===== config.mk =====
export PLATFORM = ihp-sg13g2
export DESIGN_NAME = fp_addsub_seq
export DESIGN_NICKNAME = d
export VERILOG_FILES = /design/src/rtl/fp_pkg.sv /design/src/rtl/fp_lzc.sv /design/src/rtl/fp_addsub_seq.sv
export SDC_FILE = /design/constraint.sdc
export NUM_CORES = 1
export LEC_CHECK = 0
export ABC_AREA = 1
export ABC_CLOCK_PERIOD_IN_PS = 4600
export BUFFER_PORTS_ARGS = -buffer_cell sg13g2_buf_2
export CAP_MARGIN = 10
export CORE_MARGIN = 25
export CORE_UTILIZATION = 40
export DETAILED_ROUTE_END_ITERATION = 7
export PLACE_DENSITY = 0.61
export SYNTH_ARGS = -nofsm -noshare
export SYNTH_HDL_FRONTEND = slang
export SYNTH_HIERARCHICAL = 1
export SYNTH_SLANG_ARGS = --single-unit

===== constraint.sdc =====
create_clock -name clk -period 4.6 [get_ports clk]
set_clock_uncertainty 0.15 [all_clocks]
set_input_delay 0.92 -clock clk [delete_from_list [all_inputs] [get_ports clk]]
set_output_delay 0.92 -clock clk [all_outputs]
set_load 0.01 [all_outputs]

===== src/rtl/fp_pkg.sv =====
// fp_pkg: shared definitions for the floating-point add/subtract unit.
//   fp_state_t     - sequencer states (IDLE, ALIGN, ADD, NORM, ROUND, DONE)
//   FP_EXP_W/MAN_W - default single-precision field split
//   fp_bias()      - exponent bias for a given exponent width
//   fp_sign_pos()  - bit position of the sign in {sign, exp, man}
//   fp_exp_lsb()   - bit position of the exponent LSB in {sign, exp, man}
package fp_pkg;

   localparam int FP_EXP_W = 8;
   localparam int FP_MAN_W = 23;

   typedef enum logic [2:0] {
      ST_IDLE  = 3'd0,
      ST_ALIGN = 3'd1,
      ST_ADD   = 3'd2,
      ST_NORM  = 3'd3,
      ST_ROUND = 3'd4,
      ST_DONE  = 3'd5
   } fp_state_t;

   function automatic int fp_bias(input int exp_w);
      return (1 << (exp_w - 1)) - 1;
   endfunction

   function automatic int fp_sign_pos(input int exp_w, input int man_w);
      return exp_w + man_w;
   endfunction

   function automatic int fp_exp_lsb(input int man_w);
      return man_w;
   endfunction

endpackage


===== src/rtl/fp_lzc.sv =====
// fp_lzc: combinational leading-zero counter.
//   din   [WIDTH-1:0] - value to scan from the MSB
//   count [CNT_W-1:0] - number of leading zeros; WIDTH when din is all zero
module fp_lzc #(
   parameter int WIDTH = 27,
   parameter int CNT_W = $clog2(WIDTH + 1)
) (
   input  logic [WIDTH-1:0] din,
   output logic [CNT_W-1:0] count
);

   // Scan LSB to MSB so the highest set bit is the last one to assign.
   always_comb begin
      count = CNT_W'(WIDTH);
      for (int i = 0; i < WIDTH; i++) begin
         if (din[i]) count = CNT_W'(WIDTH - 1 - i);
      end
   end

endmodule


===== src/rtl/fp_addsub_seq.sv =====
// fp_addsub_seq: multi-cycle floating-point adder/subtractor, round to
// nearest even, denormals flushed to zero, fixed 5-cycle latency.
//   clk, n_rst          - clock, synchronous active-low reset
//   start, sub          - request and add(0)/subtract(1) select
//   op_a, op_b          - operands {sign, exp, man}
//   result              - registered result, held until the next one
//   busy, done          - busy in ALIGN..ROUND, done pulses in DONE
//   overflow, underflow - saturated to +-inf / flushed to +-0
//   zero                - result magnitude is zero
//   dbg_state           - current sequencer state
//
// Handshake: start is accepted only in IDLE or DONE; sub/op_a/op_b are
// sampled on that same edge. An accepted start at edge t gives busy=1 in
// cycles t+1..t+4 and a single done pulse with valid result/flags in t+5.
// start while busy is dropped, nothing is queued.
module fp_addsub_seq
   import fp_pkg::*;
#(
   parameter int EXP_W = FP_EXP_W,
   parameter int MAN_W = FP_MAN_W
) (
   input  logic                     clk,
   input  logic                     n_rst,
   input  logic                     start,
   input  logic                     sub,
   input  logic [EXP_W+MAN_W:0]     op_a,
   input  logic [EXP_W+MAN_W:0]     op_b,
   output logic [EXP_W+MAN_W:0]     result,
   output logic                     busy,
   output logic                     done,
   output logic                     overflow,
   output logic                     underflow,
   output logic                     zero,
   output fp_state_t                dbg_state
);

   localparam int W    = 1 + EXP_W + MAN_W;
   localparam int FW   = MAN_W + 4;             // {sig, guard, round, sticky}
   localparam int LZ_W = $clog2(MAN_W + 5);
   localparam int EW   = EXP_W + LZ_W + 2;      // signed working exponent
   localparam logic [EXP_W-1:0]        EXP_ONES = '1;
   localparam logic signed [EW-1:0]    EXP_MAX  = EW'((1 << EXP_W) - 1);

   fp_state_t state_q, state_d;
   logic [W-1:0]           result_q, result_d;
   logic                   busy_q, busy_d, done_q, done_d;
   logic                   ovf_q, ovf_d, unf_q, unf_d, zero_q, zero_d;
   logic                   sign_a_q, sign_a_d, sign_b_q, sign_b_d;
   logic [EXP_W-1:0]       exp_a_q, exp_a_d, exp_b_q, exp_b_d;
   logic [MAN_W-1:0]       man_a_q, man_a_d, man_b_q, man_b_d;
   logic                   special_q, special_d, spec_sign_q, spec_sign_d;
   logic                   sign_q, sign_d, eff_sub_q, eff_sub_d;
   logic signed [EW-1:0]   exp_q, exp_d;
   logic [FW-1:0]          sig_a_q, sig_a_d, sig_b_q, sig_b_d;
   logic [FW:0]            sum_q, sum_d;
   logic [FW-1:0]          norm_q, norm_d;

   // alignment / rounding intermediates
   logic                   a_zero, b_zero, a_spec, b_spec, swap;
   logic [EXP_W+MAN_W-1:0] key_a, key_b;
   logic [EXP_W-1:0]       big_exp, small_exp;
   logic [FW-1:0]          big_sig, small_sig, shifted;
   logic [31:0]            diff;
   logic                   lost;
   logic [LZ_W-1:0]        lz_cnt;
   logic                   rnd_inc;
   logic [MAN_W+1:0]       rnd_sig;
   logic signed [EW-1:0]   rnd_exp;
   logic [MAN_W-1:0]       rnd_man;

   fp_lzc #(.WIDTH(FW), .CNT_W(LZ_W)) u_lzc (
      .din   (sum_q[FW-1:0]),
      .count (lz_cnt)
   );

   always_comb begin
      state_d     = state_q;
      result_d    = result_q;
      ovf_d       = ovf_q;
      unf_d       = unf_q;
      zero_d      = zero_q;
      sign_a_d    = sign_a_q;
      sign_b_d    = sign_b_q;
      exp_a_d     = exp_a_q;
      exp_b_d     = exp_b_q;
      man_a_d     = man_a_q;
      man_b_d     = man_b_q;
      special_d   = special_q;
      spec_sign_d = spec_sign_q;
      sign_d      = sign_q;
      eff_sub_d   = eff_sub_q;
      exp_d       = exp_q;
      sig_a_d     = sig_a_q;
      sig_b_d     = sig_b_q;
      sum_d       = sum_q;
      norm_d      = norm_q;

      // Exponent 0 means zero; a zeroed key makes it the smaller operand.
      a_zero    = (exp_a_q == '0);
      b_zero    = (exp_b_q == '0);
      a_spec    = (exp_a_q == EXP_ONES);
      b_spec    = (exp_b_q == EXP_ONES);
      key_a     = a_zero ? '0 : {exp_a_q, man_a_q};
      key_b     = b_zero ? '0 : {exp_b_q, man_b_q};
      swap      = (key_b > key_a);
      big_exp   = swap ? exp_b_q : exp_a_q;
      small_exp = swap ? exp_a_q : exp_b_q;
      big_sig   = (swap ? b_zero : a_zero) ? '0 :
                  {1'b1, (swap ? man_b_q : man_a_q), 3'b000};
      small_sig = (swap ? a_zero : b_zero) ? '0 :
                  {1'b1, (swap ? man_a_q : man_b_q), 3'b000};
      diff      = 32'(big_exp) - 32'(small_exp);
      if (diff >= 32'(FW)) begin
         shifted = '0;
         lost    = |small_sig;
      end else begin
         shifted = small_sig >> diff;
         lost    = |(small_sig << (32'(FW) - diff));
      end

      // Round-to-nearest-even on the normalised {1, man, g, r, s} field.
      rnd_inc = norm_q[2] & (norm_q[1] | norm_q[0] | norm_q[3]);
      rnd_sig = {1'b0, norm_q[FW-1:3]} + (MAN_W+2)'(rnd_inc);
      rnd_exp = rnd_sig[MAN_W+1] ? exp_q + EW'(1) : exp_q;
      rnd_man = rnd_sig[MAN_W+1] ? rnd_sig[MAN_W:1] : rnd_sig[MAN_W-1:0];

      case (state_q)
         ST_IDLE, ST_DONE: begin
            state_d = ST_IDLE;
            if (start) begin
               state_d  = ST_ALIGN;
               sign_a_d = op_a[W-1];
               exp_a_d  = op_a[W-2:MAN_W];
               man_a_d  = op_a[MAN_W-1:0];
               sign_b_d = op_b[W-1] ^ sub;
               exp_b_d  = op_b[W-2:MAN_W];
               man_b_d  = op_b[MAN_W-1:0];
               ovf_d    = 1'b0;
               unf_d    = 1'b0;
               zero_d   = 1'b0;
            end
         end
         ST_ALIGN: begin
            state_d     = ST_ADD;
            special_d   = a_spec | b_spec;
            spec_sign_d = a_spec ? sign_a_q : sign_b_q;
            sign_d      = swap ? sign_b_q : sign_a_q;
            eff_sub_d   = sign_a_q ^ sign_b_q;
            exp_d       = $signed({{(EW-EXP_W){1'b0}}, big_exp});
            sig_a_d     = big_sig;
            sig_b_d     = {shifted[FW-1:1], shifted[0] | lost};
         end
         ST_ADD: begin
            state_d = ST_NORM;
            // After the swap A >= B, so the difference is never negative.
            sum_d = eff_sub_q ? ({1'b0, sig_a_q} - {1'b0, sig_b_q})
                              : ({1'b0, sig_a_q} + {1'b0, sig_b_q});
         end
         ST_NORM: begin
            state_d = ST_ROUND;
            if (sum_q[FW]) begin
               norm_d = {sum_q[FW:2], sum_q[1] | sum_q[0]};
               exp_d  = exp_q + EW'(1);
            end else begin
               norm_d = sum_q[FW-1:0] << lz_cnt;
               exp_d  = exp_q - $signed({{(EW-LZ_W){1'b0}}, lz_cnt});
            end
         end
         ST_ROUND: begin
            state_d = ST_DONE;
            if (special_q) begin
               result_d = {spec_sign_q, EXP_ONES, {MAN_W{1'b0}}};
               ovf_d    = 1'b1;
            end else if (norm_q == '0) begin
               result_d = '0;
               zero_d   = 1'b1;
            end else if (rnd_exp >= EXP_MAX) begin
               result_d = {sign_q, EXP_ONES, {MAN_W{1'b0}}};
               ovf_d    = 1'b1;
            end else if (rnd_exp[EW-1] || rnd_exp == '0) begin
               result_d = {sign_q, {(W-1){1'b0}}};
               unf_d    = 1'b1;
               zero_d   = 1'b1;
            end else begin
               result_d = {sign_q, rnd_exp[EXP_W-1:0], rnd_man};
            end
         end
         default: state_d = ST_IDLE;
      endcase

      busy_d = (state_d == ST_ALIGN) || (state_d == ST_ADD) ||
               (state_d == ST_NORM)  || (state_d == ST_ROUND);
      done_d = (state_d == ST_DONE);
   end

   always_ff @(posedge clk) begin
      if (!n_rst) begin
         state_q     <= ST_IDLE;
         result_q    <= '0;
         busy_q      <= 1'b0;
         done_q      <= 1'b0;
         ovf_q       <= 1'b0;
         unf_q       <= 1'b0;
         zero_q      <= 1'b0;
         sign_a_q    <= 1'b0;
         sign_b_q    <= 1'b0;
         exp_a_q     <= '0;
         exp_b_q     <= '0;
         man_a_q     <= '0;
         man_b_q     <= '0;
         special_q   <= 1'b0;
         spec_sign_q <= 1'b0;
         sign_q      <= 1'b0;
         eff_sub_q   <= 1'b0;
         exp_q       <= '0;
         sig_a_q     <= '0;
         sig_b_q     <= '0;
         sum_q       <= '0;
         norm_q      <= '0;
      end else begin
         state_q     <= state_d;
         result_q    <= result_d;
         busy_q      <= busy_d;
         done_q      <= done_d;
         ovf_q       <= ovf_d;
         unf_q       <= unf_d;
         zero_q      <= zero_d;
         sign_a_q    <= sign_a_d;
         sign_b_q    <= sign_b_d;
         exp_a_q     <= exp_a_d;
         exp_b_q     <= exp_b_d;
         man_a_q     <= man_a_d;
         man_b_q     <= man_b_d;
         special_q   <= special_d;
         spec_sign_q <= spec_sign_d;
         sign_q      <= sign_d;
         eff_sub_q   <= eff_sub_d;
         exp_q       <= exp_d;
         sig_a_q     <= sig_a_d;
         sig_b_q     <= sig_b_d;
         sum_q       <= sum_d;
         norm_q      <= norm_d;
      end
   end

   assign result    = result_q;
   assign busy      = busy_q;
   assign done      = done_q;
   assign overflow  = ovf_q;
   assign underflow = unf_q;
   assign zero      = zero_q;
   assign dbg_state = state_q;

endmodule

==> results.yml, run 1 <==
yosys:
  synth_compound_area_share_pct: 21.0
  yosysTopAreaCell: "dfrbpq_1"
  ys_warn_count: 4
  synth_xor_area_share_pct: 3.67
  yosysTopAreaCellShare_pct: 35.5
  synth_simple_gate_area_share_pct: 27.2
  synth_cell_types: 38
  syn_avg_cell_area_um2: 12.3
  synthMuxAreaShare_pct: 0.688
  synthTopCellsByArea: "dfrbpq_1 35%, o21ai_1 9.7%, nand2_1 9.4%"
  ys.flop_type: "dfrbpq_1"
  synth_most_common_cell: "nand2_1"
  synth_seq_cells: 229
  synth_common_cells: "410 x nand2_1, 340 x o21ai_1, 288 x inv_1"
  seq_area_frac_synth_pct: 35.5
  synth_comb_area_leader: "simple AND/OR/NAND/NOR gates"
  syn_inst: 2574
  netlist_area_um2: 31600
setup_path:
  critPathLaunch: "exp_b_q[6]"
  cp.required_ns: 4.59
  crit_arrival_ns: 4.25
  endpoint_kind: "register"
  cpMaxStageDelayCell: "nand4_1"
  max_stage_delay_ns: 0.26
  cp_max_fo: 8
  critPathLaunchType: "register"
  rr_startpoint: "exp_b_q[6]"
  critPathKind: "reg2reg"
  critPathMostFrequentCell: "buf_1"
clock_tree:
  cts_max_path_buffers: 3
  clk_latency_ns: 0.27
  clkTransAtPathRegs_ns: 0.02
  cts_tree: "done"
  cts_sinks: 229
  cts_inserted_buffers: 38
  cts_htree_levels: 3
  cts_root_buffer: "buf_16"
  cts_hold_buf: 0
drt:
  ant_nets: 0
  routed_wirelength_um: 70400
  first_pass_iters: 5
  via_per_inst: 5.81
  num_vias: 17200
  wl_per_cell_um: 23.7
  drc_errors: 0
  first_iter_violations: 855
sta:
  fmax_ghz: 0.235
  finalSetupTns_ns: 0
  hold_viol_final: 0
  worst_slack_ns: 0.342
  finalSetupViolations: 0
  worstMarginPinSlew_ns: 0.483
  slew_violations: 0
  slew-limit-headroom_pct: 80.7
  rsz0062_at_grt: "false"
  post-route-min-period_ns: 4.26
  drv_fanout: 0
  fin_crit_sh_pct: 92.6
die:
  n_tap_cell: 0
  fp.dieH_um: 331
  die_w_um: 331
  rows: 74
  die_area_um2: 110000
  initial_core_util_pct: 40.3
  coreArea_um2: 78500
  ios: 108
power:
  power.density_nw_per_um2: 267
  cellInternalPower_w: 0.00588
  power.leakage_nw: 2800
  swShare_pct: 38.5
  power_frac_seq_pct: 32.4
  vdd_ir_drop_max_v: 0.00939
  clockPowerShare_pct: 20.4
  p_switching_w: 0.00368
  p_comb_share_pct: 47.2
finish:
  drive_gt1_share_pct: 9.83
  areaGrowthSynthToFinish_pct: 13.2
  stdcell_count: 2970
  n_antenna_cell: 0
  fillers: 5016
  nNetsFinal: 3036
place:
  dpl.hpwl_um: 58800
  place_inst: 2919
  portBuffers: 107
  pre_cts_ws_ns: 0.277
  place_congestion: 0.522
global_routing:
  grt.total_usage_pct: 8.25
  grt_max_degree: 9
  grt_pass1_vias: 16800
  antenna_found_initial: 0
  grt_pass1_wl_um: 110000
  grt-ovfl-total: 0
status:
  status: "finished, final reports clean"
hold_path:
  hold_path_class: "reg2reg"
  worstHoldStart: "result[17]"
job:
  drv_cap: 0
## path summary, 6_finish.rpt
path                 to  slack (ns)  cells after the start
max          sig_b_q[0]        0.34                     30
min          result[17]        0.14                      2
max reg2reg  sig_b_q[0]        0.34                     30
min reg2reg  result[17]        0.14                      2
## kinds of logic (layout without fill, tap and decap cells)
group | Yosys count | in the layout
buf+inv | 509 | 677
xor+xnor | 80 | 80
other cells | 1 | 229
simple gates | 1045 | 1045
flops | 229 | 229
mux | 12 | 12
compound gates | 698 | 698
## critical path: cells and delay by family, from the launching register on
kind / cells / cell delay, ns
DFF: 1 / 0.21
AOI/OAI and AO/OA: 8 / 0.86
buffers and inverters: 7 / 1.06
and+or+nand+nor: 15 / 1.82
## repair_timing
item,CTS,global route
endpoints found under the hold margin,0,0
setup endpoints to repair,0,15
setup buffers,0,9
resized for setup,0,4
## area by class of cell
cell class | instances | area [um^2] | share of cell area, %
clock buffers | 42 | 1880 | 5.26
inverters | 327 | 1950 | 5.45
multi-input cells | 1835 | 16600 | 46.5
flip-flops and latches | 229 | 11200 | 31.3
tie cells | 229 | 1660 | 4.64
repair buffers | 308 | 2460 | 6.86
## through the flow
step | util (%) | area, um^2 | total power [W] | hold WS [ns]
2_1_floorplan | - | 33300 | 0.00663 | 0.127
3_3_place_gp | 43.1 | 33800 | 0.00751 | 0.132
3_5_place_dp | 43.1 | 33800 | 0.00756 | 0.134
4_1_cts | 45.5 | 35700 | 0.00953 | 0.141
5_1_grt | 45.6 | 35800 | 0.0102 | 0.154
6_report | 45.6 | 35800 | 0.00956 | 0.137
## power by group through the flow
stage	Sequential, W	Combinational [W]	Clock [W]
finish	0.00310	0.00452	0.00195
global placement	0.00312	0.00439	0
CTS	0.00310	0.00445	0.00198
global route	0.00312	0.00507	0.00206
detailed placement	0.00312	0.00444	0
floorplan	0.00306	0.00357	0
## per-layer routing
layer	track usage, %	routed length (um)	vias to the layer above
Metal1	-	-	9126
Metal2	20.4	36300	7689
Metal3	13.1	31200	421
Metal4	0.245	2940	8
Metal5	0	43	-
## state kept, by name, summed over array words and instances, names as in the netlist, 3 cells and up
name and count:
exp_b_q 8, man_a_q 23, sig_b_q 27, exp_a_q 8, dbg_state 3, sum_q 28
sig_a_q 24, exp_q 15, norm_q 27, result 32, man_b_q 23
## cells in the final DEF, fill, tap and decap left out, types with 5 or more instances in the layout
| cell | count |
|---|---|
| mux2_1 | 12 |
| tiehi | 229 |
| a22oi_1 | 32 |
| nand3b_1 | 12 |
| dfrbpq_1 | 229 |
| a221oi_1 | 37 |
| inv_1 | 288 |
| inv_2 | 15 |
| and2_1 | 9 |
| nand4_1 | 16 |
| nand2b_1 | 94 |
| a21oi_1 | 277 |
| xnor2_1 | 61 |
| buf_2 | 114 |
| nand2_2 | 46 |
| nand3_1 | 113 |
| nor3_1 | 23 |
| nor2_2 | 35 |
| inv_4 | 22 |
| nor4_1 | 17 |
| nand2_1 | 410 |
| nor2b_1 | 14 |
| o21ai_1 | 340 |
| buf_16 | 41 |
| a21o_1 | 7 |
| nor3_2 | 5 |
| a21oi_2 | 5 |
| xor2_1 | 19 |
| nor2_1 | 242 |
| buf_1 | 193 |
No activity file was read; power rests on OpenSTA's default activity.
==> run 2, diff against run 1 <==
--- a/config.mk
+++ b/config.mk
@@ -12,7 +12,7 @@
 export CORE_MARGIN = 25
 export CORE_UTILIZATION = 40
 export DETAILED_ROUTE_END_ITERATION = 7
-export PLACE_DENSITY = 0.61
+export PLACE_DENSITY = 0.56
 export SYNTH_ARGS = -nofsm -noshare
 export SYNTH_HDL_FRONTEND = slang
 export SYNTH_HIERARCHICAL = 1
==> results.yml, run 2 (synthesis gave the netlist of run 1 again) <==
status:
  status: "finished, final reports clean"
global_routing:
  antenna_found_initial: 0
  grt-ovfl-total: 0
  grt.total_usage_pct: 8.68
  grt_pass1_wl_um: 115000
  grt_max_degree: 9
  grt_pass1_vias: 17500
drt:
  drc_errors: 0
  first_iter_violations: 936
  wl_metal3_um: 34500
  first_pass_iters: 5
  routed_wirelength_um: 74000
  highest_layer: "Metal5"
  metal2_length_um: 37300
  num_vias: 17200
  ant_nets: 0
  wl_per_cell_um: 25.0
  via_per_inst: 5.81
  wl_metal4_um: 2140
finish:
  largest_reg_flops: 32
  n_antenna_cell: 0
  nNetsFinal: 3029
  areaGrowthSynthToFinish_pct: 12.9
  final_common_cell: "nand2_1"
  final_cell_mix: "410 x nand2_1, 340 x o21ai_1, 288 x inv_1"
  ff_latch_area_um2: 11200
  fillers: 5032
  drive_gt1_share_pct: 9.65
  stdcell_count: 2963
  multi_input_area_um2: 16600
  design_area_um2: 35700
hold_path:
  hold_path_class: "reg2reg"
setup_path:
  max_stage_delay_ns: 0.22
  cp.required_ns: 4.58
  critPathMostFrequentCell: "nor2_2"
  endpoint_kind: "register"
  reg2reg_slack_ns: 0.45
  cpMaxStageDelayCell: "dfrbpq_1"
  critPathKind: "reg2reg"
  crit_arrival_ns: 4.13
  cp_max_fo: 8
  critPathLaunchType: "register"
die:
  n_tap_cell: 0
  initial_core_util_pct: 40.3
  ios: 108
  die_area_um2: 110000
  rows: 74
  fp.dieH_um: 331
  die_w_um: 331
  coreArea_um2: 78500
place:
  place_congestion: 0.511
  place_inst: 2921
  dpl-instance-area_um2: 33900
  portBuffers: 107
  dpl.hpwl_um: 61800
clock_tree:
  cts_sinks: 229
  clkTransAtPathRegs_ns: 0.02
  cts_inserted_buffers: 38
  post_cts_resized: 0
  cts_root_buffer: "buf_16"
  cts_hold_buf: 0
  cts_tree: "done"
  cts_max_path_buffers: 3
  clk_latency_ns: 0.28
  post-cts-setup-buffers: 0
  cts_htree_levels: 3
job:
  drv_cap: 0
sta:
  worstMarginPinSlew_ns: 0.475
  fmax_ghz: 0.241
  finalSetupTns_ns: 0
  slew_violations: 0
  rsz0062_at_grt: "false"
  drv_fanout: 0
  slew-limit-headroom_pct: 81.1
  fin_crit_sh_pct: 90.2
  post-route-min-period_ns: 4.15
  hold_viol_final: 0
  finalSetupViolations: 0
power:
  power_w: 0.00966
  vdd_ir_drop_max_v: 0.00982
  power.density_nw_per_um2: 270
  power.leakage_nw: 2790
[run 2: changes by cell type in the layout (fill, tap and decap cells not counted), sizes merged]
cell	before	now
buf	350	343
[run 2: worst paths after layout]
kind | from | end | cells after the start
max reg2reg | norm_q[3] | result[10] | 53
max | norm_q[3] | result[10] | 53
min reg2reg | result[7] | result[7] | 2
min | result[7] | result[7] | 2
[run 2: power breakdown]
group          total [W]  switching (W)  internal (W)
clock            0.00197       0.000659       0.00131
sequential       0.00311       0.000138       0.00297
combinational    0.00458        0.00299       0.00159
[run 2: routing by layer]
metal   vias up  global-route usage (%)
Metal2     7725                    20.5
Metal3      347                    14.7
Metal1     9123                       -
Metal5        -                       0
Metal4        8                   0.141
[run 2: area by class of cell]
cell class | count | area share, %
clock buffer | 42 | 5.27
inverter | 327 | 5.46
multi-input combinational | 1835 | 46.6
sequential | 229 | 31.4
tie | 229 | 4.65
timing repair buffer | 301 | 6.67
[run 2: worst max-delay path, delay by kind of cell, from the launching register on]
| kind | cells | cell delay, ns |
|---|---|---|
| compound gates | 2 | 0.29 |
| buf+inv | 22 | 1.22 |
| flops | 1 | 0.22 |
| simple gates | 29 | 2.23 |
[run 2: metrics by stage]
step	hold slack [ns]	util, %	worst slack, ns
final	0.132	45.5	0.449
after detailed placement	0.130	43.1	0.432
after floorplan	0.127	-	1.03
after CTS	0.139	45.5	0.420
after global routing	0.150	45.5	0.0102
after global placement	0.131	43.1	0.519
==> run 3, diff against run 2 <==
--- a/config.mk
+++ b/config.mk
@@ -12,7 +12,8 @@
 export CORE_MARGIN = 25
 export CORE_UTILIZATION = 40
 export DETAILED_ROUTE_END_ITERATION = 7
-export PLACE_DENSITY = 0.56
+export RECOVER_POWER = 50
+export SLEW_MARGIN = 20
 export SYNTH_ARGS = -nofsm -noshare
 export SYNTH_HDL_FRONTEND = slang
 export SYNTH_HIERARCHICAL = 1
==> results.yml, run 3 (synthesis gave the netlist of run 1 again) <==
power:
  swShare_pct: 38.8
  clockPowerShare_pct: 20.3
  power.density_nw_per_um2: 269
  cellInternalPower_w: 0.00591
  p_switching_w: 0.00374
  power.leakage_nw: 2800
  vdd_ir_drop_max_v: 0.00675
  power_w: 0.00965
  power_frac_seq_pct: 32.2
  p_comb_share_pct: 47.6
global_routing:
  grt.total_usage_pct: 8.29
  grt_max_degree: 9
  grt_pass1_vias: 17200
  antenna_found_initial: 0
  grt-ovfl-total: 0
  grt_pass1_wl_um: 111000
die:
  ios: 108
  fp.dieH_um: 331
  coreArea_um2: 78500
  initial_core_util_pct: 40.3
  die_w_um: 331
  n_tap_cell: 0
  rows: 74
  die_area_um2: 110000
setup_path:
  critPathMostFrequentCell: "nor2_2"
  critPathLaunchType: "register"
  endpoint_kind: "register"
  reg2reg_slack_ns: 0.38
  cp_max_fo: 7
  max_stage_delay_ns: 0.21
  cpMaxStageDelayCell: "dfrbpq_1"
  reg2reg_to: "result[27]"
  critPathKind: "reg2reg"
  cp.required_ns: 4.60
  rr_worst_depth: 58
  crit_arrival_ns: 4.22
  rr_startpoint: "norm_q[3]"
clock_tree:
  clkTransAtPathRegs_ns: 0.03
  clk_latency_ns: 0.27
  cts_inserted_buffers: 38
  cts_sinks: 229
  cts_tree: "done"
  cts_htree_levels: 3
  cts_max_path_buffers: 3
  cts_root_buffer: "buf_16"
finish:
  final_common_cell: "nand2_1"
  nNetsFinal: 3054
  final_cell_mix: "414 x nand2_1, 340 x o21ai_1, 288 x inv_1"
  drive_gt1_share_pct: 8.17
  n_antenna_cell: 0
  areaGrowthSynthToFinish_pct: 13.3
  post-route-util_pct: 45.6
  largest_reg_flops: 32
  design_area_um2: 35900
drt:
  via_per_inst: 5.89
  num_vias: 17600
  drc_errors: 0
  wl_metal4_um: 4190
  routed_wirelength_um: 71300
  first_iter_violations: 1073
  first_pass_iters: 5
  metal2_length_um: 36100
  wl_per_cell_um: 23.9
  ant_nets: 0
  wl_metal3_um: 31000
sta:
  worstMarginPinSlew_ns: 0.445
  post-route-min-period_ns: 4.22
  fin_crit_sh_pct: 91.8
  hold_viol_final: 0
  hold_ws_ns: 0.134
  slew-limit-headroom_pct: 82.3
  drv_fanout: 0
  slew_violations: 0
  fmax_ghz: 0.237
  finalSetupViolations: 0
  finalSetupTns_ns: 0
status:
  status: "finished, final reports clean"
hold_path:
  whs_endpoint: "result[15]"
  worstHoldStart: "result[15]"
  hold_path_class: "reg2reg"
  hold_depth: 2
place:
  place_congestion: 0.548
  portBuffers: 107
  dpl-instance-area_um2: 33800
  dpl.hpwl_um: 58800
job:
  drv_cap: 0
## run 3: cell count changes in the layout (fill, tap and decap cells not counted), moves of 2 or more
cell	previous run	this run
buf_1	191	252
buf_2	110	71
buf_4	0	2
nand2_1	410	414
nand2_2	46	42
## run 3: layout make-up
cell class | count | area, um^2
tie cells | 229 | 1660
multi-input cells | 1835 | 16600
repair buffers | 326 | 2530
flip-flops and latches | 229 | 11200
fillers | 4942 | 42700
inverters | 327 | 1950
clock buffers | 42 | 1880
## run 3: power by group through the flow
| stage | sequential, W | combinational, W | clock [W] |
|---|---|---|---|
| after detailed placement | 0.00312 | 0.00446 | 0 |
| after global placement | 0.00312 | 0.00440 | 0 |
| after global routing | 0.00312 | 0.00511 | 0.00205 |
| after CTS | 0.00310 | 0.00448 | 0.00197 |
| after floorplan | 0.00306 | 0.00357 | 0 |
| final | 0.00310 | 0.00459 | 0.00195 |
## run 3: worst max path at each step
stage          slack, ns        from  cells past startpoint          to
5_1_grt            -0.07   norm_q[3]                     58  result[27]
3_3_place_gp        0.36  exp_a_q[7]                     43  sig_b_q[0]
2_1_floorplan       1.03   norm_q[3]                     54  result[21]
4_1_cts             0.22  exp_b_q[6]                     34  sig_b_q[0]
3_5_place_dp        0.26  exp_b_q[6]                     34  sig_b_q[0]
6_report            0.38   norm_q[3]                     58  result[27]
## run 3: critical path: cells and delay by family (launching register included)
family / cells / cell delay [ns]
AO/OA/AOI/OAI: 2 / 0.26
buffers and inverters: 31 / 1.74
flip-flops: 1 / 0.21
AND/OR/NAND/NOR: 25 / 1.81
## run 3: what timing repair did
| action | CTS | global route |
|---|---|---|
| setup endpoints to repair | 0 | 29 |
| gates resized for setup | 0 | 7 |
| setup buffers | 0 | 30 |
| hold buffers | 0 | 0 |
## run 3: metrics by stage
stage | std cells | setup WS [ns]
3_3_place_gp | 2916 | 0.356
6_report | 2988 | 0.377
5_1_grt | 2988 | -0.0692
4_1_cts | 2958 | 0.218
2_1_floorplan | 2802 | 1.03
3_5_place_dp | 2916 | 0.257
## run 3: per-layer routing
layer / share of wire [%] / track usage (%)
Metal5: 0.056 / 0
Metal4: 5.9 / 0.256
Metal3: 43 / 13.1
Metal2: 51 / 20.6
